==> src/rtl/dct_coef_mem_writer.sv <==
// -----------------------------------------------------------------------------
// dct_coef_mem_writer
//
// Write-side sink of the 2D DCT datapath. Accepts one packed vector of N_COEF
// coefficients per handshake into a two-entry ping-pong buffer and serializes
// each buffered vector into the coefficient memory, one CW-bit word per
// address, coef 0 first, with no bubbles between consecutive vectors.
// A frame is NUM_VEC vectors; after its last word the block parks in DONE
// until the next start pulse.
//
// Optional feature (macro DCT_WR_CHKSUM_EN): adds a 16-bit running checksum
// of every written word (sign-extended to 16 bits, summed mod 2^16).
//
// Ports:
//   clk        in   clock, rising edge
//   rst        in   synchronous reset, active-high
//   start      in   begin/restart a frame (one-cycle pulse, wins over in_valid)
//   in_valid   in   in_coef holds a valid vector
//   in_ready   out  vector accepted when in_valid & in_ready (registered)
//   in_coef    in   packed vector, coef k = in_coef[k*CW +: CW]
//   mem_we     out  memory write enable
//   mem_addr   out  memory word address
//   mem_wdata  out  memory write data
//   busy       out  frame in progress (RUN)
//   done       out  frame complete (DONE, level)
//   vec_cnt    out  vectors fully written this frame
//   chksum     out  running word checksum (only with DCT_WR_CHKSUM_EN)
// -----------------------------------------------------------------------------
module dct_coef_mem_writer #(
    parameter int N_COEF  = 16,
    parameter int CW      = 11,
    parameter int AW      = 13,
    parameter int NUM_VEC = 512
) (
    input  logic                   clk,
    input  logic                   rst,
    input  logic                   start,
    input  logic                   in_valid,
    output logic                   in_ready,
    input  logic [N_COEF*CW-1:0]   in_coef,
    output logic                   mem_we,
    output logic [AW-1:0]          mem_addr,
    output logic [CW-1:0]          mem_wdata,
    output logic                   busy,
    output logic                   done,
    output logic [AW-1:0]          vec_cnt
`ifdef DCT_WR_CHKSUM_EN
    ,
    output logic [15:0]            chksum
`endif
);

    localparam int              KW       = (N_COEF > 1) ? $clog2(N_COEF) : 1;
    localparam logic [KW-1:0]   K_LAST   = KW'(N_COEF - 1);
    localparam logic [AW-1:0]   VEC_LAST = AW'(NUM_VEC - 1);
    localparam logic [AW:0]     ACC_MAX  = (AW+1)'(NUM_VEC);

    typedef enum logic [1:0] {
        S_IDLE = 2'd0,
        S_RUN  = 2'd1,
        S_DONE = 2'd2
    } state_t;

    state_t                 state_r;
    state_t                 state_nxt_s;

    // Ping-pong storage: wr_sel_r is the slot the next accepted vector lands
    // in, rd_sel_r is the slot currently being serialized.
    logic [N_COEF*CW-1:0]   vec_buf_r [2];
    logic                   wr_sel_r;
    logic                   rd_sel_r;
    logic [1:0]             occ_r;
    logic [1:0]             occ_nxt_s;
    // Vectors accepted this frame; one extra bit so NUM_VEC itself fits.
    logic [AW:0]            acc_r;
    logic [AW:0]            acc_nxt_s;
    logic [KW-1:0]          word_idx_r;
    // Next address to be written; mem_addr shows it whenever no write is out.
    logic [AW-1:0]          addr_cnt_r;

    logic                   accept_s;
    logic                   ser_we_s;
    logic                   last_word_s;
    logic                   frame_end_s;
    logic                   in_ready_nxt_s;
    logic [CW-1:0]          word_s;

`ifdef DCT_WR_CHKSUM_EN
    // Sign-extend one coefficient word to the 16-bit checksum width.
    function automatic logic [15:0] sext16(input logic [CW-1:0] w);
        return 16'($signed(w));
    endfunction
`endif

    // Handshake, serializer and next-state decode.
    always_comb begin
        accept_s    = in_valid & in_ready & ~start;
        ser_we_s    = (state_r == S_RUN) && (occ_r != 2'd0) && !start;
        last_word_s = ser_we_s && (word_idx_r == K_LAST);
        frame_end_s = last_word_s && (vec_cnt == VEC_LAST);
        word_s      = vec_buf_r[rd_sel_r][word_idx_r*CW +: CW];

        // Accept and free in the same cycle leave occupancy unchanged.
        if (start) begin
            occ_nxt_s = 2'd0;
        end else if (accept_s && !last_word_s) begin
            occ_nxt_s = occ_r + 2'd1;
        end else if (!accept_s && last_word_s) begin
            occ_nxt_s = occ_r - 2'd1;
        end else begin
            occ_nxt_s = occ_r;
        end

        if (start) begin
            acc_nxt_s = {(AW+1){1'b0}};
        end else if (accept_s) begin
            acc_nxt_s = acc_r + (AW+1)'(1'b1);
        end else begin
            acc_nxt_s = acc_r;
        end

        if (start) begin
            state_nxt_s = S_RUN;
        end else begin
            case (state_r)
                S_IDLE:  state_nxt_s = S_IDLE;
                S_RUN:   state_nxt_s = frame_end_s ? S_DONE : S_RUN;
                S_DONE:  state_nxt_s = S_DONE;
                default: state_nxt_s = S_IDLE;
            endcase
        end

        // in_ready is registered from next-state values, so it never depends
        // on in_valid combinationally.
        in_ready_nxt_s = (state_nxt_s == S_RUN) && (occ_nxt_s < 2'd2) &&
                         (acc_nxt_s < ACC_MAX);
    end

    // Vector buffer capture; contents are don't-care while the slot is empty.
    always_ff @(posedge clk) begin
        if (accept_s) begin
            vec_buf_r[wr_sel_r] <= in_coef;
        end
    end

    // Frame FSM, buffer bookkeeping and registered memory-side outputs.
    always_ff @(posedge clk) begin
        if (rst) begin
            state_r    <= S_IDLE;
            wr_sel_r   <= 1'b0;
            rd_sel_r   <= 1'b0;
            occ_r      <= 2'd0;
            acc_r      <= {(AW+1){1'b0}};
            word_idx_r <= {KW{1'b0}};
            addr_cnt_r <= {AW{1'b0}};
            in_ready   <= 1'b0;
            mem_we     <= 1'b0;
            mem_addr   <= {AW{1'b0}};
            mem_wdata  <= {CW{1'b0}};
            busy       <= 1'b0;
            done       <= 1'b0;
            vec_cnt    <= {AW{1'b0}};
`ifdef DCT_WR_CHKSUM_EN
            chksum     <= 16'd0;
`endif
        end else if (start) begin
            // Restart drops whatever is buffered or mid-serialization.
            state_r    <= S_RUN;
            wr_sel_r   <= 1'b0;
            rd_sel_r   <= 1'b0;
            occ_r      <= 2'd0;
            acc_r      <= {(AW+1){1'b0}};
            word_idx_r <= {KW{1'b0}};
            addr_cnt_r <= {AW{1'b0}};
            in_ready   <= in_ready_nxt_s;
            mem_we     <= 1'b0;
            mem_addr   <= {AW{1'b0}};
            busy       <= 1'b1;
            done       <= 1'b0;
            vec_cnt    <= {AW{1'b0}};
`ifdef DCT_WR_CHKSUM_EN
            chksum     <= 16'd0;
`endif
        end else begin
            state_r  <= state_nxt_s;
            busy     <= (state_nxt_s == S_RUN);
            done     <= (state_nxt_s == S_DONE);
            in_ready <= in_ready_nxt_s;
            occ_r    <= occ_nxt_s;
            acc_r    <= acc_nxt_s;
            if (accept_s) begin
                wr_sel_r <= ~wr_sel_r;
            end
            if (ser_we_s) begin
                mem_we     <= 1'b1;
                mem_addr   <= addr_cnt_r;
                mem_wdata  <= word_s;
                addr_cnt_r <= addr_cnt_r + AW'(1'b1);
`ifdef DCT_WR_CHKSUM_EN
                chksum     <= chksum + sext16(word_s);
`endif
                if (last_word_s) begin
                    word_idx_r <= {KW{1'b0}};
                    rd_sel_r   <= ~rd_sel_r;
                    vec_cnt    <= vec_cnt + AW'(1'b1);
                end else begin
                    word_idx_r <= word_idx_r + KW'(1'b1);
                end
            end else begin
                mem_we   <= 1'b0;
                mem_addr <= addr_cnt_r;
            end
        end
    end

endmodule
==> config.mk <==
export PLATFORM = asap7
export DESIGN_NAME = dct_coef_mem_writer
export DESIGN_NICKNAME = d
export VERILOG_FILES = /design/src/rtl/dct_coef_mem_writer.sv
export SDC_FILE = /design/constraint.sdc
export NUM_CORES = 1
export LEC_CHECK = 0
export BUFFER_PORTS_ARGS = -buffer_cell BUFx4_ASAP7_75t_R
export CAP_MARGIN = 40
export CORE_AREA = 1 1 26.2 26.4
export CORNER = TC
export DETAILED_ROUTE_END_ITERATION = 6
export DIE_AREA = 0 0 27.2 27.4
export REMOVE_ABC_BUFFERS = 1
export SLEW_MARGIN = 25
export SYNTH_ARGS = -nofsm -noshare
export SYNTH_HDL_FRONTEND = slang
export SYNTH_SLANG_ARGS = --single-unit
==> constraint.sdc <==
# times in ps, capacitances in fF
create_clock -name clk -period 810 [get_ports clk]
set_input_delay 121.5 -clock clk [delete_from_list [all_inputs] [get_ports clk]]
set_output_delay 121.5 -clock clk [all_outputs]
set_load 1 [all_outputs]
==> asap7_excerpts/config.mk <==
# Some lines of asap7/config.mk
# A value set with ?= is a default, which the design's own settings replace.
export DONT_USE_CELLS          = *x1p*_ASAP7* *xp*_ASAP7*
export DONT_USE_CELLS          += SDF* ICG*
export PLACE_DENSITY ?= 0.60
export MIN_ROUTING_LAYER       ?= M2
export MIN_CLK_ROUTING_LAYER   ?= M4
export MAX_ROUTING_LAYER       ?= M7
==> asap7_excerpts/tech.lef <==
# Some lines of asap7/lef/asap7_tech_1x_201209.lef
LAYER M1
  TYPE ROUTING ;
  DIRECTION VERTICAL ;
  PITCH 0.036 ;
  WIDTH 0.018 ;
END M1
LAYER M2
  TYPE ROUTING ;
  DIRECTION HORIZONTAL ;
  WIDTH 0.018 ;
  PITCH 0.045 0.036 ;
END M2
LAYER M3
  TYPE ROUTING ;
  DIRECTION VERTICAL ;
  PITCH 0.036 ;
  WIDTH 0.018 ;
END M3
LAYER M4
  TYPE ROUTING ;
  DIRECTION HORIZONTAL ;
  PITCH 0.048 ;
  WIDTH 0.024 ;
END M4
LAYER M5
  TYPE ROUTING ;
  DIRECTION VERTICAL ;
  PITCH 0.048 ;
  WIDTH 0.024 ;
END M5
LAYER M6
  TYPE ROUTING ;
  DIRECTION HORIZONTAL ;
  PITCH 0.064 ;
  WIDTH 0.032 ;
END M6
LAYER M7
  TYPE ROUTING ;
  DIRECTION VERTICAL ;
  PITCH 0.064 ;
  WIDTH 0.032 ;
  TYPE ROUTING ;
  DIRECTION VERTICAL ;
END M7
# Some lines of asap7/lef/asap7sc7p5t_28_R_1x_220121a.lef
SITE asap7sc7p5t
  CLASS CORE ;
  SIZE 0.054 BY 0.270 ;
END asap7sc7p5t
==> asap7_excerpts/setRC.tcl <==
# Some lines of asap7/setRC.tcl
# kohm/um and fF/um, for estimates until the routed wires are extracted.
set_layer_rc -layer M2 -resistance 4.62311E-02 -capacitance 1.84542E-01
set_layer_rc -layer M3 -resistance 3.63251E-02 -capacitance 1.53955E-01
set_layer_rc -layer M4 -resistance 2.03083E-02 -capacitance 1.89434E-01
set_layer_rc -layer M5 -resistance 1.93005E-02 -capacitance 1.71593E-01
set_layer_rc -layer M6 -resistance 1.18619E-02 -capacitance 1.76146E-01
set_layer_rc -layer M7 -resistance 1.25311E-02 -capacitance 1.47030E-01
set_wire_rc -signal -resistance 3.23151E-02 -capacitance 1.73323E-01
set_wire_rc -clock -resistance 5.13971E-02 -capacitance 1.44549E-01
==> asap7_excerpts/cells.lib <==
/* Parts of the Liberty data used for synthesis and timing (excerpt, values as in the source).
   Cells: for some kinds of gate, the type with the most instances after synthesis (run 1). It also
   covers part of the worst setup path after synthesis (run 1). Delay tables are given for some arcs
   of that path, cut to the rows and columns near its slews and loads. Where several tables fit an
   arc's edges, the slowest sets its delay; tables that set no delay on this path are left out. The
   other tables are samples, cut to their first index points. Units and nominal conditions, the same
   in each file, are given once. Everything else is left out. */
/* asap7/lib/NLDM/asap7sc7p5t_AO_RVT_TT_nldm_211120.lib.gz */
library (asap7sc7p5t_AO_RVT_TT_nldm_211120) {
  delay_model : table_lookup;
  capacitive_load_unit (1,ff);
  leakage_power_unit : "1pW";
  time_unit : "1ps";
  voltage_unit : "1V";
  input_threshold_pct_fall : 50;
  input_threshold_pct_rise : 50;
  nom_temperature : 25;
  nom_voltage : 0.7;
  output_threshold_pct_fall : 50;
  output_threshold_pct_rise : 50;
  slew_lower_threshold_pct_fall : 10;
  slew_lower_threshold_pct_rise : 10;
  slew_upper_threshold_pct_fall : 90;
  slew_upper_threshold_pct_rise : 90;
  operating_conditions (PVT_0P7V_25C) {
    process : 1;
    temperature : 25;
    voltage : 0.7;
  }
  cell (AO21x1_ASAP7_75t_R) {
    area : 0.08748;
    leakage_power () {
      value : 121.333;
    }
    pin (Y) {
      direction : output;
      function : "(A1 * A2) + (B)";
    }
    pin (A1) {
      direction : input;
      capacitance : 0.556025;
    }
    pin (A2) {
      direction : input;
      capacitance : 0.57002;
    }
    pin (B) {
      direction : input;
      capacitance : 0.570737;
    }
  }
}
/* asap7/lib/NLDM/asap7sc7p5t_INVBUF_RVT_TT_nldm_220122.lib.gz */
library (asap7sc7p5t_INVBUF_RVT_TT_nldm_211120) {
  cell (INVx1_ASAP7_75t_R) {
    area : 0.04374;
    leakage_power () {
      value : 51.1588;
    }
    pin (Y) {
      direction : output;
      function : "!A";
    }
    pin (A) {
      direction : input;
      capacitance : 0.619928;
    }
  }
}
/* asap7/lib/NLDM/asap7sc7p5t_SEQ_RVT_TT_nldm_220123.lib */
library (asap7sc7p5t_SEQ_RVT_TT_nldm_220123) {
  power_lut_template (passive_power_template_7x1) {
    variable_1 : input_transition_time;
  }
  cell (DFFHQNx1_ASAP7_75t_R) {
    area : 0.2916;
    leakage_power () {
      value : 229.737;
    }
    pin (QN) {
      direction : output;
      function : "IQN";
    }
    pin (CLK) {
      direction : input;
      capacitance : 0.474736;
      internal_power () {
        when : "(!D * !QN)";
        fall_power (passive_power_template_7x1) {
          index_1 ("5, 10");
          values ( \
            "0.573837, 0.570405" \
          );
        }
      }
    }
    pin (D) {
      direction : input;
      capacitance : 0.558822;
    }
    ff (IQN,IQNN) {
      clocked_on : "CLK";
      next_state : "!D";
    }
  }
}
/* asap7/lib/NLDM/asap7sc7p5t_SIMPLE_RVT_TT_nldm_211120.lib.gz */
library (asap7sc7p5t_SIMPLE_RVT_TT_nldm_211120) {
  lu_table_template (delay_template_7x7_x1) {
    variable_1 : input_net_transition;
    variable_2 : total_output_net_capacitance;
  }
  power_lut_template (power_template_7x7_x1) {
    variable_1 : input_transition_time;
    variable_2 : total_output_net_capacitance;
  }
  cell (AND2x2_ASAP7_75t_R) {
    area : 0.08748;
    pin (Y) {
      direction : output;
      function : "(A * B)";
      timing () {
        related_pin : "B";
        timing_sense : positive_unate;
        timing_type : combinational;
        cell_rise (delay_template_7x7_x1) {
          index_1 ("5, 10, 20");
          index_2 ("1.44, 2.88, 5.76");
          values ( \
            "19.3874, 22.9997, 29.2926", \
            "21.042, 24.6474, 30.9179", \
            "24.0901, 27.6689, 33.958" \
          );
        }
      }
    }
    pin (A) {
      direction : input;
      capacitance : 0.483326;
    }
    pin (B) {
      direction : input;
      capacitance : 0.526322;
    }
  }
  cell (NOR2x1_ASAP7_75t_R) {
    area : 0.08748;
    leakage_power () {
      value : 82.0628;
    }
    pin (Y) {
      direction : output;
      function : "(!A * !B)";
      internal_power () {
        related_pin : "B";
        rise_power (power_template_7x7_x1) {
          index_1 ("5, 10");
          index_2 ("0.72, 1.44");
          values ( \
            "0.228081, 0.232551", \
            "0.22085, 0.227728" \
          );
        }
      }
    }
    pin (A) {
      direction : input;
      capacitance : 1.00136;
    }
    pin (B) {
      direction : input;
      capacitance : 1.01718;
    }
  }
  cell (OR5x1_ASAP7_75t_R) {
    area : 0.11664;
    pin (Y) {
      direction : output;
      function : "(A) + (B) + (C) + (D) + (E)";
      timing () {
        related_pin : "C";
        timing_sense : positive_unate;
        timing_type : combinational;
        cell_fall (delay_template_7x7_x1) {
          index_1 ("5, 10, 20");
          index_2 ("1.44, 2.88");
          values ( \
            "47.5751, 54.8242", \
            "48.6544, 55.9246", \
            "50.6988, 57.9767" \
          );
        }
      }
      timing () {
        related_pin : "D";
        timing_sense : positive_unate;
        timing_type : combinational;
        cell_fall (delay_template_7x7_x1) {
          index_1 ("20, 40");
          index_2 ("2.88, 5.76");
          values ( \
            "59.6515, 71.5095", \
            "63.1926, 75.0521" \
          );
        }
      }
    }
    pin (A) {
      direction : input;
      capacitance : 0.516661;
    }
    pin (B) {
      direction : input;
      capacitance : 0.469667;
    }
    pin (C) {
      direction : input;
      capacitance : 0.468006;
    }
    pin (D) {
      direction : input;
      capacitance : 0.468636;
    }
    pin (E) {
      direction : input;
      capacitance : 0.505944;
    }
  }
  cell (XOR2x2_ASAP7_75t_R) {
    area : 0.16038;
    pin (Y) {
      direction : output;
      function : "(A * !B) + (!A * B)";
      timing () {
        related_pin : "B";
        timing_sense : negative_unate;
        timing_type : combinational;
        when : "A";
        cell_rise (delay_template_7x7_x1) {
          index_1 ("20, 40, 80");
          index_2 ("1.44, 2.88");
          values ( \
            "37.7394, 41.5295", \
            "43.6157, 47.4716", \
            "52.0016, 55.7896" \
          );
        }
      }
    }
    pin (A) {
      direction : input;
      capacitance : 0.920837;
    }
    pin (B) {
      direction : input;
      capacitance : 0.972031;
    }
  }
}
After elaboration in Yosys (flattened, before gate mapping)
Memories as Yosys holds them, arrays and structs flattened. A register that Yosys moved wholly into a read port is not among the register bits.
Cells that the tools add are included.
{"block": "classes", "add_sub_neg": 6, "multipliers": 1, "order_cmp": 2, "eq_ne": 6, "shifts": 1, "mux": 16, "n_bitwise": 5, "reduce_logical": 15}
{"op": "variable part select 176 x 9 -> 11 bit", "count": 1}
{"op": "two-way mux 14 bit", "count": 2}
{"op": "adder 13 x 1 -> 13 bit (second input constant)", "count": 2}
{"op": "adder 14 x 1 -> 14 bit (second input constant)", "count": 1}
{"op": "< comparator 14 x 10 -> 1 bit (second input constant)", "count": 1}
{"op": "== test 13 x 9 -> 1 bit (second input constant)", "count": 1}
{"op": "two-way mux 2 bit", "count": 5}
{"op": "logical AND 1 bit", "count": 8}
{"op": "multiplier 4 x 4 -> 8 bit (second input constant)", "count": 1}
{"op": "two-way mux 1 bit", "count": 7}
{"op": "adder 4 x 1 -> 4 bit (second input constant)", "count": 1}
{"op": "== test 2 x 1 -> 1 bit (second input constant)", "count": 2}
{"op": "== test 2 bit (second input constant)", "count": 2}
{"op": "== test 4 bit (second input constant)", "count": 1}
{"op": "two-way mux 4 bit", "count": 1}
{"op": "case mux 2 bit (2 select lines)", "count": 1}
{"op": "AND reduction 2 bit", "count": 2}
{"op": "logical NOT 1 bit", "count": 3}
{"op": "inverter 1 bit", "count": 3}
{"op": "adder 2 x 1 -> 2 bit (second input constant)", "count": 1}
{"op": "bitwise AND 1 bit", "count": 2}
{"op": "< comparator 2 bit (second input constant)", "count": 1}
{"op": "nonzero test 2 bit", "count": 1}
{"op": "OR reduction 2 bit", "count": 1}
{"op": "subtractor 2 x 1 -> 2 bit (second input constant)", "count": 1}
{"block": "word_totals", "register_bits": 78, "ram_bits": 352, "inputBits": 180, "elab_cells": 68, "mem_count": 1}
{"name": "vec_buf_r", "words": 2, "width": 176, "rd": 1, "rd_ports_with_merged_regs": 1, "write_ports": 1, "line_no": "69", "source": "logic [N_COEF*CW-1:0] vec_buf_r [2];"}

Longest topological paths before layout
Gate-level depths: netlist (run 1).
{"block": "logic_depth", "word_depth": 11, "depth_mapped": 9}

Least setup slack after synthesis (run 1)
No wires, ideal clock.
{"block": "synth_path", "path_type": "input-to-reg", "startpoint": "input port start", "endpoint": "register addr_cnt_r[10]", "setup_ps": 17.2, "arrival_ps": 344.7, "required_ps": 792.8, "slack_ps": 448.2, "stages": 5, "cell_sequence": "OR5x1 > OR5x1 > OR4x1 > XOR2x2 > AND2x2"}
{"block": "synth_between", "elab_chain_cells": 2}
{"element": "start: declaration", "line_no": "37", "source": "input logic start,"}
{"element": "logical NOT 1 bit", "line_no": "98", "source": "ser_we_s = (state_r == S_RUN) && (occ_r != 2'd0) && !start;"}
{"element": "logical AND 1 bit", "line_no": "98"}
{"element": "end signal: assignment", "line_no": "155", "source": "addr_cnt_r <= {AW{1'b0}};"}
{"element": "end signal: assignment", "line_no": "174", "source": "addr_cnt_r <= {AW{1'b0}};"}
{"element": "end signal: assignment", "line_no": "198", "source": "addr_cnt_r <= addr_cnt_r + AW'(1'b1);"}
{"element": "end: declaration", "line_no": "79", "source": "logic [AW-1:0] addr_cnt_r;"}
Several ways; a longest one is shown, not always the timed one.
A chain may end at the register's enable or synchronous reset.

Final worst setup path (run 1)
{"block": "layout_path", "startpoint": "register word_idx_r[0]", "endpoint": "register mem_wdata[5]"}
{"block": "layout_between", "elab_chain_cells": 2}
{"element": "start: declaration", "line_no": "77", "source": "logic [KW-1:0] word_idx_r;"}
{"element": "start signal: assignment", "line_no": "154", "source": "word_idx_r <= {KW{1'b0}};"}
{"element": "start signal: assignment", "line_no": "173", "source": "word_idx_r <= {KW{1'b0}};"}
{"element": "start signal: assignment", "line_no": "203", "source": "word_idx_r <= {KW{1'b0}};"}
{"element": "multiplier 4 x 4 -> 8 bit", "line_no": "101", "source": "word_s = vec_buf_r[rd_sel_r][word_idx_r*CW +: CW];"}
{"element": "variable part select 176 x 9 -> 11 bit", "line_no": "101"}
{"element": "end signal: assignment", "line_no": "159", "source": "mem_wdata <= {CW{1'b0}};"}
{"element": "end signal: assignment", "line_no": "197", "source": "mem_wdata <= word_s;"}
{"element": "end: declaration", "line_no": "43", "source": "output logic [CW-1:0] mem_wdata,"}
Every way passes these cells.

Cells and area after synthesis (run 1), for the excerpt's cell types
{"cell_type": "DFFHQNx1", "count": 429, "area_um2": 125.096}
{"cell_type": "NOR2x1", "count": 371, "area_um2": 32.455}
{"cell_type": "AO21x1", "count": 360, "area_um2": 31.493}
{"cell_type": "INVx1", "count": 175, "area_um2": 7.654}
{"cell_type": "AND2x2", "count": 28, "area_um2": 2.449}
{"cell_type": "OR5x1", "count": 8, "area_um2": 0.933}
{"cell_type": "XOR2x2", "count": 7, "area_um2": 1.123}
{"cell_type": "types not in the excerpt (23)", "count": 766, "area_um2": 75.874}
{"cell_type": "total", "count": 2144, "area_um2": 277.078}

Worst setup path after synthesis (run 1), arc by arc
No wires, ideal clock.
{"block": "synth_launch", "path_type": "input-to-reg", "port_arrival_ps": 121.5}
{"cell_type": "OR5x1", "pins": "C -> Y", "edge_in_out": "fall -> fall", "input_slew_ps": 0.0, "fanout": 4, "load_fF": 2.45, "cell_delay_ps": 51.6}
{"cell_type": "OR5x1", "pins": "D -> Y", "edge_in_out": "fall -> fall", "input_slew_ps": 28.6, "fanout": 6, "load_fF": 3.72, "cell_delay_ps": 64.7}
{"cell_type": "OR4x1", "pins": "D -> Y", "edge_in_out": "fall -> fall", "input_slew_ps": 37.2, "fanout": 3, "load_fF": 2.46, "cell_delay_ps": 51.2}
{"cell_type": "XOR2x2", "pins": "B -> Y", "edge_in_out": "fall -> rise", "input_slew_ps": 26.3, "fanout": 1, "load_fF": 0.53, "cell_delay_ps": 37.2}
{"cell_type": "AND2x2", "pins": "B -> Y", "edge_in_out": "rise -> rise", "input_slew_ps": 9.4, "fanout": 1, "load_fF": 0.56, "cell_delay_ps": 18.6}
{"block": "synth_path_end", "arrival_ps": 344.7, "required_ps": 792.8, "slack_ps": 448.2}

==> results by group, run 1 <==
Floorplan
  – Initial Utilization: 43.85%
  – Area of the die: 745.3 µm²
  – Die W: 27.20 µm
  – FP Rows: 93
  – Core box area: 631.9 µm²
  – IO Pins: 221
  – Die Ht: 27.40 µm

Synth
  – Post-synth top area share: 45.15%
  – Yosys top cell by area: DFFHQNx1
  – Synth top area cells: DFFHQNx1 45%, NOR2x1 12%, AO21x1 11%
  – Synth unique cells: 30
  – Yosys warnings: 1
  – Seq/Total Area, Yosys: 45.15%
  – Flops & latches, synth: 429
  – Synth Cell Area: 277.1 µm²
  – Ys flop type: DFFHQNx1
  – Async SR Flop Fraction: 0%
  – Mapped Avg Cell Area: 0.1292 µm²
  – Synthesized instance count: 2144

Worst setup path
  – Setup crit end: mem_wdata[5]$_SDFFE_PP0P_
  – Setup crit start kind: flop
  – Slowest-stage cell, CP: INVx2
  – Largest fanout on the critical path: 49
  – Crit Path Category: flop to flop
  – Reg2reg path depth: 7
  – CP peak stage delay: 103 ps
  – Critical Path Sink Type: flop
  – Critical Path AT: 579 ps
  – Setup slack, reg-to-reg: 320 ps
  – Critical-path cell list: BUFx3 > INVx2 > OA211x2 > OA21x2 > OR4x1 > AND5x1 > OR3x1
  – CP required: 899 ps
  – Crit path from: word_idx_r[0]$_SDFFE_PP0P_
  – Worst R2R End: mem_wdata[5]$_SDFFE_PP0P_
  – Worst reg2reg path startpoint: word_idx_r[0]$_SDFFE_PP0P_

Clock tree
  – CTS root buf: BUFx8
  – Post-CTS Resized: 0
  – Clock sinks: 429
  – Worst-path clk slew: 17 ps
  – H-tree lvl count: 1
  – Number of setup buffers added after CTS: 0
  – CTS tree: done
  – TritonCTS Buffers: 25
  – Worst-Skew Late Latency: 101 ps
  – Cts-stage hold buffer count: 0
  – Clock tree buffer depth: 3

STA
  – Relative slew margins: 32.01%
  – Final critical-path required period: 490.5 ps
  – Fin. max-slew vios: 0
  – Hold_ws: 45.48 ps
  – Least-Margin Pin Slew: 217.6 ps
  – Final count of hold timing violations: 0
  – Slack of the critical path: 319.5 ps
  – Fin crit share: 60.55%
  – Unrepaired setup endpoints after global routing: false
  – Fmax: 2039 MHz
  – Post-route clock skew: 13.78 ps
  – Setup violators final: 0
  – Setup tns final: 0 ps

Pwr
  – Register share of total power: 52.6%
  – Clock share of power: 30.4%
  – Leakage Power: 289.3 nW
  – Pwr/cell area: 5141 nW/µm²
  – Psw: 0.3907 mW
  – VDD IR max: 0.001943 V
  – Sw Ratio: 24.44%
  – Internal cell power: 1.207 mW
  – Comb power frac: 17.0%
  – Power Total: 1.598 mW

Detailed routing
  – Via density: 7.223
  – Via count: 18100
  – WL per Instance: 2.329 µm
  – Initial DRC count: 429
  – Final wirelength: 5.836 mm
  – Drt pass-1 iters: 4
  – Remaining DRCs: 0
  – ANT nets after route: 0

Cells and area
  – Final nets: 2435
  – N_diodes: 0
  – Final Util: 49.20%
  – Layout cell share with drive strength beyond 1: 25.87%
  – Commonest non-fill, non-tap cell in the layout: DFFHQNx1
  – Most frequent cells in the layout: 426 x DFFHQNx1, 371 x NOR2x1, 360 x AO21x1
  – Layout Cells excl Fill: 2506
  – Finished Cell Area: 310.9 µm²
  – Fillers: 3123
  – Layout area overhead: 12.21%

Placement
  – DP Wirelength: 3.776 mm
  – DP Cell Count: 2453
  – Pre-CTS setup slack: 309.1 ps
  – GPL Wtd Cong: 0.5395
  – Input/output buffers: 220
  – Post-place instance area: 297.7 µm²

Global route
  – Vias in the first global route: 16780
  – Congestion Overflow GR: 0
  – Largest net degree at the start of global routing: 119
  – Total GRT Usage: 9.219%
  – Global-route wire length before repair: 8.937 mm

Min path
  – Hold Path Class: input pin to flop

Status
  – Status: completed

Run
  – MaxCap Viol Count: 0
sequential cells by signal, summed over array words and instances, names as in the netlist, named ones only:
signal	count
mem_wdata	11
addr_cnt_r	13
wr_sel_r	1
word_idx_r	4
acc_r	14
busy	1
mem_we	1
done	1
mem_addr	13
rd_sel_r	1
in_ready	1
occ_r	2
vec_buf_r	352
vec_cnt	13
cell type report:
class	instances	area, µm²	share of cell area (%)
multi-input combinational	1378	132.5	42.61
sequential	429	125.2	40.26
timing repair buffer	245	28.02	9.013
clock buffer	41	10.25	3.297
inverter	176	7.771	2.500
tap	233	6.794	2.185
clock inverter	4	0.4228	0.1360
metal layers:
metal	global-route usage, %	vias up	wire length (µm)
M7	0	-	0
M2	22.89	9811	2504
M4	1.970	172	436
M3	17.88	766	2687
M6	0	0	0
M5	2.307	2	208
M1	-	7349	-
worst max-delay path: cells and delay by family, from the launching register on:
family	cells	cell delay (ps)
buffers and inverters	2	180
AOI/OAI and AO/OA	2	110
DFF	1	96
and+or+nand+nor	3	91
synthesized netlist by cell type (12+ instances only):
library cell and instances:
DFFHQNx1 429, OAI21x1 66, AO221x1 29, OR3x1 29, OA21x2 47, OR2x2 68
AO21x1 360, OA211x2 129, XNOR2x2 12, AND2x2 28, NOR2x1 371, INVx1 175
OR4x1 24, BUFx2 158, AND3x1 30, NAND2x1 134, OAI22x1 15
kinds of logic after synthesis:
kind of cell | Yosys count | share of synthesized area (%)
and+or+nand+nor | 702 | 22.48
DFF | 429 | 45.15
AOI/OAI and AO/OA | 656 | 24.17
buffers and inverters | 337 | 7.035
xor gates and xnor gates | 20 | 1.163
worst min-delay path by stage:
stage / endpoint / slack [ps] / cells past startpoint / from
finish: acc_r[9]$_SDFF_PP0_ / 45 / 2 / rst
global route: acc_r[9]$_SDFF_PP0_ / 40 / 2 / rst
CTS: acc_r[9]$_SDFF_PP0_ / 41 / 2 / rst
detailed placement: mem_addr[1]$_SDFF_PP0_ / 55 / 1 / addr_cnt_r[1]$_SDFFE_PP0P_
global placement: mem_addr[1]$_SDFF_PP0_ / 56 / 1 / addr_cnt_r[1]$_SDFFE_PP0P_
floorplan: mem_addr[1]$_SDFF_PP0_ / 54 / 1 / addr_cnt_r[1]$_SDFFE_PP0P_
power by group through the flow:
stage | registers [mW] | logic [mW] | clock network [mW]
6_report | 0.840 | 0.272 | 0.486
5_1_grt | 0.844 | 0.287 | 0.511
4_1_cts | 0.841 | 0.272 | 0.493
3_5_place_dp | 0.861 | 0.271 | 0
3_3_place_gp | 0.861 | 0.268 | 0
2_1_floorplan | 0.855 | 0.232 | 0
Power figures use the tool's default switching activity.
==> run 2, diff against run 1 <==
--- a/config.mk
+++ b/config.mk
@@ -5,12 +5,14 @@
 export SDC_FILE = /design/constraint.sdc
 export NUM_CORES = 1
 export LEC_CHECK = 0
+export ABC_AREA = 1
 export BUFFER_PORTS_ARGS = -buffer_cell BUFx4_ASAP7_75t_R
 export CAP_MARGIN = 40
-export CORE_AREA = 1 1 26.2 26.4
+export CORE_AREA = 1 1 26.7 26.9
 export CORNER = TC
 export DETAILED_ROUTE_END_ITERATION = 6
-export DIE_AREA = 0 0 27.2 27.4
+export DIE_AREA = 0 0 27.7 27.9
+export PLACE_DENSITY = 0.66
 export REMOVE_ABC_BUFFERS = 1
 export SLEW_MARGIN = 25
 export SYNTH_ARGS = -nofsm -noshare
==> constraint.sdc (replaced) <==
# times in ps, capacitances in fF
create_clock -name clk -period 420 [get_ports clk]
set_input_delay 63 -clock clk [delete_from_list [all_inputs] [get_ports clk]]
set_output_delay 63 -clock clk [all_outputs]
set_load 1 [all_outputs]
==> run 2 against run 1 <==
  * The run now ends with max-slew violations, negative setup slack unresolved
  * Final cell count up 10%
  * Hold slack worse by 32 ps
  * Synthesized cell count increased by 2.8%
  * Maximum frequency up 9.4%
  * Sequential power is 87% higher
  * Clock power grew 87%
  * Global-route usage grew 0.65 points
  * Synthesized area rose by 3.3%
  * Sequential share of layout area decreased by 2.5 points
  * Clock skew down 5.0 ps
  * Cell area rose by 6.6%
  * Die area up 3.7%
  * Critical endpoint is now mem_wdata[3]$_SDFFE_PP0P_
  * Largest cell class unchanged
==> results by group, run 2 <==
Pwr
  – VDD IR max: 0.003162 V
  – Leakage Power: 310.6 nW
  – Pwr/cell area: 8955 nW/µm²

Global route
  – Largest net degree at the start of global routing: 170
  – Vias in the first global route: 18670
  – Congestion Overflow GR: 0
  – Global-route wire length before repair: 9.882 mm
  – Total GRT Usage: 9.866%

Clock tree
  – Worst-path clk slew: 18 ps
  – Worst-Skew Late Latency: 96 ps
  – Clock sinks: 429
  – H-tree lvl count: 1
  – Clock tree buffer depth: 3
  – CTS tree: done
  – TritonCTS Buffers: 24
  – CTS root buf: BUFx8

STA
  – Fin crit share: 106.8%
  – Fin. max-slew vios: 73
  – Final count of hold timing violations: 0
  – Relative slew margins: -36.01%
  – Final critical-path required period: 448.4 ps
  – Post-route clock skew: 8.767 ps
  – Setup tns final: -140.9 ps
  – Least-Margin Pin Slew: 435.2 ps
  – Slack of the critical path: -28.43 ps
  – Setup violators final: 7
  – Fmax: 2230 MHz
  – Unrepaired setup endpoints after global routing: false

Detailed routing
  – Via count: 20100
  – M3 Wirelength: 3.037 mm
  – Via density: 7.281
  – M2 wire length: 2.698 mm
  – WL per Instance: 2.326 µm
  – Remaining DRCs: 0
  – Final wirelength: 6.420 mm
  – Drt pass-1 iters: 4
  – DR WL M4: 526 µm
  – Highest metal layer with signal wires: M5
  – ANT nets after route: 0
  – Initial DRC count: 380

Cells and area
  – Max reg flops: 352
  – Largest regs: vec_buf_r: 352 flops, acc_r: 14 flops
  – Fillers: 3312
  – Commonest non-fill, non-tap cell in the layout: DFFHQNx1
  – Largest Register: vec_buf_r
  – Layout area overhead: 15.79%
  – Most frequent cells in the layout: 426 x DFFHQNx1, 408 x AO21x1, 393 x NAND2x1
  – N_diodes: 0
  – Final Util: 50.36%
  – Layout cell share with drive strength beyond 1: 34.10%
  – Final nets: 2690

Floorplan
  – Core box area: 657.9 µm²
  – FP Rows: 95
  – Initial Utilization: 43.49%
  – IO Pins: 221
  – Die Ht: 27.90 µm
  – Area of the die: 772.8 µm²
  – Die W: 27.70 µm

Worst setup path
  – Setup crit start kind: flop
  – Crit Path Category: flop to flop
  – Reg2reg path depth: 7
  – Largest fanout on the critical path: 169
  – CP required: 505 ps
  – Worst R2R End: mem_wdata[3]$_SDFFE_PP0P_
  – Critical Path Sink Type: flop
  – Setup slack, reg-to-reg: -28 ps
  – Critical Path AT: 533 ps

Run
  – MaxCap Viol Count: 0

Status
  – Violated checks: max-slew violations, negative setup slack
  – Status: finished with violations

Synth
  – Ys flop type: DFFHQNx1
  – Seq/Total Area, Yosys: 43.72%
  – Synthesized instance count: 2205
  – Async SR Flop Fraction: 0%
  – Post-synth top area share: 43.72%
  – Yosys top cell by area: DFFHQNx1
  – Flops & latches, synth: 429
  – Top-count cell post-synth: DFFHQNx1
  – Synth Cell Area: 286.1 µm²
  – Mapped Avg Cell Area: 0.1298 µm²
  – Top post-synthesis cells by count: 429 x DFFHQNx1, 408 x AO21x1, 393 x NAND2x1
  – Synth unique cells: 34
  – Yosys warnings: 1
  – Synth top area cells: DFFHQNx1 44%, AO21x1 12%, NAND2x1 12%

Min path
  – Hold Path Class: input pin to flop
  – Worst Hold Endpoint: vec_buf_r[1][30]$_DFFE_PP_
  – Hold path cells: 3
  – Hold_sp: in_coef[30]

Placement
  – Input/output buffers: 220
  – GPL Wtd Cong: 0.5514
  – DP Wirelength: 4.194 mm
-- run 2: cell count changes in the layout (fill, tap and decap cells not counted), moves of 23 or more --
cell	previous run	this run
AND3x1	30	92
AO21x1	360	408
AO221x1	29	0
AOI21x1	1	93
BUFx2	1	179
INVx1	173	137
NAND2x1	134	393
NOR2x1	371	49
NOR3x1	1	24
OA211x2	129	10
OA21x2	47	313
OAI21x1	66	14
OR2x2	68	0
OR3x1	29	4
-- run 2: per-layer routing --
metal  GRT usage (%)  vias up
M7                 0        -
M6                 0        0
M5             1.456        0
M4             1.642      153
M3             20.05      981
M2             24.76    11030
M1                 -     7929
-- run 2: cell type report --
class	instances	area (µm²)	area share, %
timing repair buffer	444	40.77	12.30
inverter	145	6.590	1.989
clock inverter	3	0.4957	0.1496
sequential	429	125.2	37.78
tap	238	6.940	2.095
clock buffer	35	9.608	2.900
multi-input combinational	1466	141.8	42.79
-- run 2: cell families (layout without fill, tap and decap cells) --
logic type	count (synthesis)	in the layout	share of synthesized area, %
flip-flops	429	429	43.72
XOR/XNOR	3	3	0.1682
AO/OA/AOI/OAI	845	845	28.84
AND/OR/NAND/NOR	618	618	20.54
buffers and inverters	310	627	6.736
-- run 2: where the power goes --
part	internal [mW]	total, mW	switching (mW)
Combinational	0.316	0.487	0.170
Clock	0.485	0.907	0.421
Sequential	1.46	1.57	0.110
Total	2.26	2.97	0.702
-- run 2: worst max path at each step --
stage,slack [ps],from,to
floorplan,-1128,wr_sel_r$_SDFFE_PP0P_,wr_sel_r$_SDFFE_PP0P_
global placement,80,start,vec_buf_r[0][110]$_DFFE_PP_
detailed placement,78,start,vec_buf_r[0][110]$_DFFE_PP_
CTS,74,word_idx_r[0]$_SDFFE_PP0P_,mem_wdata[2]$_SDFFE_PP0P_
global route,60,word_idx_r[0]$_SDFFE_PP0P_,mem_wdata[5]$_SDFFE_PP0P_
finish,-28,flop,mem_wdata[3]$_SDFFE_PP0P_
-- run 2: worst max-delay path, cell delays in order, from the launching register on --
cell,delay (ps)
DFFHQNx3,78
BUFx10,56
OA211x2,101
NOR2x1,13
AND2x2,25
AOI21x1,10
NAND2x1,19
AOI21x1,12
-- run 2: metrics by stage --
| stage | cell area [µm²] | total power [mW] | std cells | setup slack (ps) | hold WS (ps) |
|---|---|---|---|---|---|
| 2_1_floorplan | 273.4 | 1.986 | 2040 | -1128 | 54.62 |
| 3_5_place_dp | 308.4 | 2.070 | 2546 | 77.93 | 59.26 |
| 6_report | 331.3 | 2.967 | 2760 | -28.43 | 13.85 |
| 4_1_cts | 331.3 | 2.975 | 2760 | 74.15 | 8.425 |
| 3_3_place_gp | 308.4 | 2.062 | 2546 | 79.98 | 59.37 |
| 5_1_grt | 331.3 | 3.036 | 2760 | 59.69 | 7.656 |
-- run 2: repair_timing --
item	in CTS	in global routing
endpoints found under the hold margin	304	0
endpoints found under the setup margin	0	0
hold buffers	176	0
setup buffers	0	0
gates resized for setup	0	0
==> run 3, diff against run 2 <==
--- a/config.mk
+++ b/config.mk
@@ -12,7 +12,6 @@
 export CORNER = TC
 export DETAILED_ROUTE_END_ITERATION = 6
 export DIE_AREA = 0 0 27.7 27.9
-export PLACE_DENSITY = 0.66
 export REMOVE_ABC_BUFFERS = 1
 export SLEW_MARGIN = 25
 export SYNTH_ARGS = -nofsm -noshare
==> constraint.sdc (replaced) <==
# times in ps, capacitances in fF
create_clock -name clk -period 447 [get_ports clk]
set_input_delay 67.05 -clock clk [delete_from_list [all_inputs] [get_ports clk]]
set_output_delay 67.05 -clock clk [all_outputs]
set_load 1 [all_outputs]
==> run 3 against run 2 <==
  * The run now ends clean
  * First-iteration DRC count up 22%
  * Sequential power down 6%
  * Count of clock-buffer cells in the layout up 6
  * Via count down 1.7%
  * Global-route usage up 0.058 points
  * Final cell count down 0.72%
  * Utilization down 0.20 points
  * Wire length up 1.4%
==> results by group, run 3 (synthesis results as in run 2) <==
Floorplan
  – Core box area: 657.9 µm²
  – Initial Utilization: 43.49%
  – Area of the die: 772.8 µm²
  – IO Pins: 221
  – Die W: 27.70 µm
  – Die Ht: 27.90 µm
  – FP Rows: 95

Detailed routing
  – Highest metal layer with signal wires: M5
  – M3 Wirelength: 3.073 mm
  – Via density: 7.211
  – Via count: 19760
  – Remaining DRCs: 0
  – Final wirelength: 6.509 mm
  – Drt pass-1 iters: 4
  – Initial DRC count: 463
  – WL per Instance: 2.376 µm
  – DR WL M4: 477 µm
  – M2 wire length: 2.781 mm
  – ANT nets after route: 0

Global route
  – Total GRT Usage: 9.924%
  – Global-route wire length before repair: 9.870 mm
  – Largest net degree at the start of global routing: 145
  – Vias in the first global route: 18330
  – Congestion Overflow GR: 0

Run
  – MaxCap Viol Count: 0

Cells and area
  – Max reg flops: 352
  – Commonest non-fill, non-tap cell in the layout: DFFHQNx1
  – Largest Register: vec_buf_r
  – Layout cell share with drive strength beyond 1: 33.57%
  – Layout area overhead: 15.34%
  – Most frequent cells in the layout: 426 x DFFHQNx1, 408 x AO21x1, 393 x NAND2x1
  – N_diodes: 0
  – Final nets: 2664
  – Final Util: 50.16%
  – Largest regs: vec_buf_r: 352 flops, acc_r: 14 flops

Clock tree
  – Number of setup buffers added after CTS: 0
  – CTS tree: done
  – Clock sinks: 429
  – Post-CTS Resized: 0
  – H-tree lvl count: 1
  – Cts-stage hold buffer count: 126
  – Worst-path clk slew: 19 ps
  – Worst-Skew Late Latency: 96 ps
  – TritonCTS Buffers: 24
  – Clock tree buffer depth: 3
  – CTS root buf: BUFx8

STA
  – Post-route clock skew: 10.43 ps
  – Fin. max-slew vios: 0
  – Final critical-path required period: 384.2 ps
  – Least-Margin Pin Slew: 181.0 ps
  – Fmax: 2603 MHz
  – Fin crit share: 85.95%
  – Unrepaired setup endpoints after global routing: false
  – Relative slew margins: 43.44%
  – Final count of hold timing violations: 0
  – Setup violators final: 0

Worst setup path
  – Buf/Inv on CP: 2
  – Crit Path Category: flop to flop
  – WP depth: 8
  – Worst R2R End: mem_wdata[0]$_SDFFE_PP0P_
  – Critical Path Sink Type: flop
  – Critical Path AT: 462 ps
  – Slowest-stage cell, CP: DFFHQNx3
  – Setup slack, reg-to-reg: 63 ps
  – Critical-path cell list: BUFx10 > BUFx24 > AO21x1 > AO21x1 > AO21x1 > AOI21x1 > NAND2x1 > AOI21x1
  – Largest fanout on the critical path: 83
  – Reg2reg path depth: 8
  – Setup crit start kind: flop
  – Delay-heaviest family, CP: compound AO/OA/AOI/OAI gates
  – Crit path top cell by count: AO21x1
  – CP required: 525 ps
  – CP peak stage delay: 81 ps

Placement
  – GPL Wtd Cong: 0.5611
  – Input/output buffers: 220
  – DP Wirelength: 4.170 mm

Pwr
  – Pwr/cell area: 8537 nW/µm²
  – VDD IR max: 0.003731 V
  – Power Total: 2.817 mW
  – Leakage Power: 309.6 nW

Min path
  – Hold Path Class: input pin to flop
  – Hold_sp: in_coef[25]
  – Hold path cells: 2
  – Worst Hold Endpoint: vec_buf_r[1][25]$_DFFE_PP_

Status
  – Status: completed
## run 3: changes by cell type in the layout (fill, tap and decap cells not counted)
| cell | before | now |
|---|---|---|
| BUFx6f | 18 | 14 |
| CKINVDCx6p67 | 1 | 0 |
| BUFx24 | 2 | 4 |
| BUFx4f | 1 | 7 |
| INVx5 | 1 | 2 |
| BUFx2 | 179 | 159 |
| BUFx3 | 28 | 26 |
| BUFx10 | 6 | 4 |
## run 3: layout make-up
class | count | area, µm²
inverter | 145 | 6.590
multi-input combinational | 1466 | 141.8
tap | 238 | 6.940
clock buffer | 41 | 10.41
fill | 3383 | 327.9
sequential | 429 | 125.2
timing repair buffer | 418 | 38.91
clock inverter | 3 | 0.2479
## run 3: worst register-to-register path, stage delays in order (launching register included)
cell and delay (ps):
DFFHQNx3 81, BUFx10 40, BUFx24 68, AO21x1 90, AO21x1 23, AO21x1 24, AOI21x1 14, NAND2x1 15
AOI21x1 12
## run 3: per-layer routing
metal  vias up  track usage, %
M1        7883               -
M3         824           20.07
M2       10890           24.75
M5           0           1.633
M4         167           1.787
M7           -               0
M6           0               0
## run 3: metrics by stage
stage	worst slack [ps]	setup TNS [ps]	hold WS (ps)	std cells	area (µm²)
finish	62.81	0	5.155	2740	330.0
global route	51.06	0	0.02637	2740	330.0
CTS	100.8	0	0.01917	2710	327.5
detailed placement	97.59	0	58.00	2540	307.6
global placement	99.86	0	57.34	2540	307.6
floorplan	-1101	-265409	54.62	2040	273.4
## run 3: report_power, final
part	total [mW]	internal (mW)	switching, mW
sequential	1.48	1.37	0.104
clock	0.884	0.485	0.399
combinational	0.455	0.295	0.160
## run 3: worst max-delay path by stage
stage	endpoint	slack (ps)	startpoint
finish	mem_wdata[0]$_SDFFE_PP0P_	63	flop
global route	mem_wdata[8]$_SDFFE_PP0P_	51	flop
CTS	mem_wdata[5]$_SDFFE_PP0P_	101	word_idx_r[0]$_SDFFE_PP0P_
detailed placement	acc_r[7]$_SDFFE_PP0P_	98	start
global placement	acc_r[7]$_SDFFE_PP0P_	100	start
floorplan	wr_sel_r$_SDFFE_PP0P_	-1101	wr_sel_r$_SDFFE_PP0P_
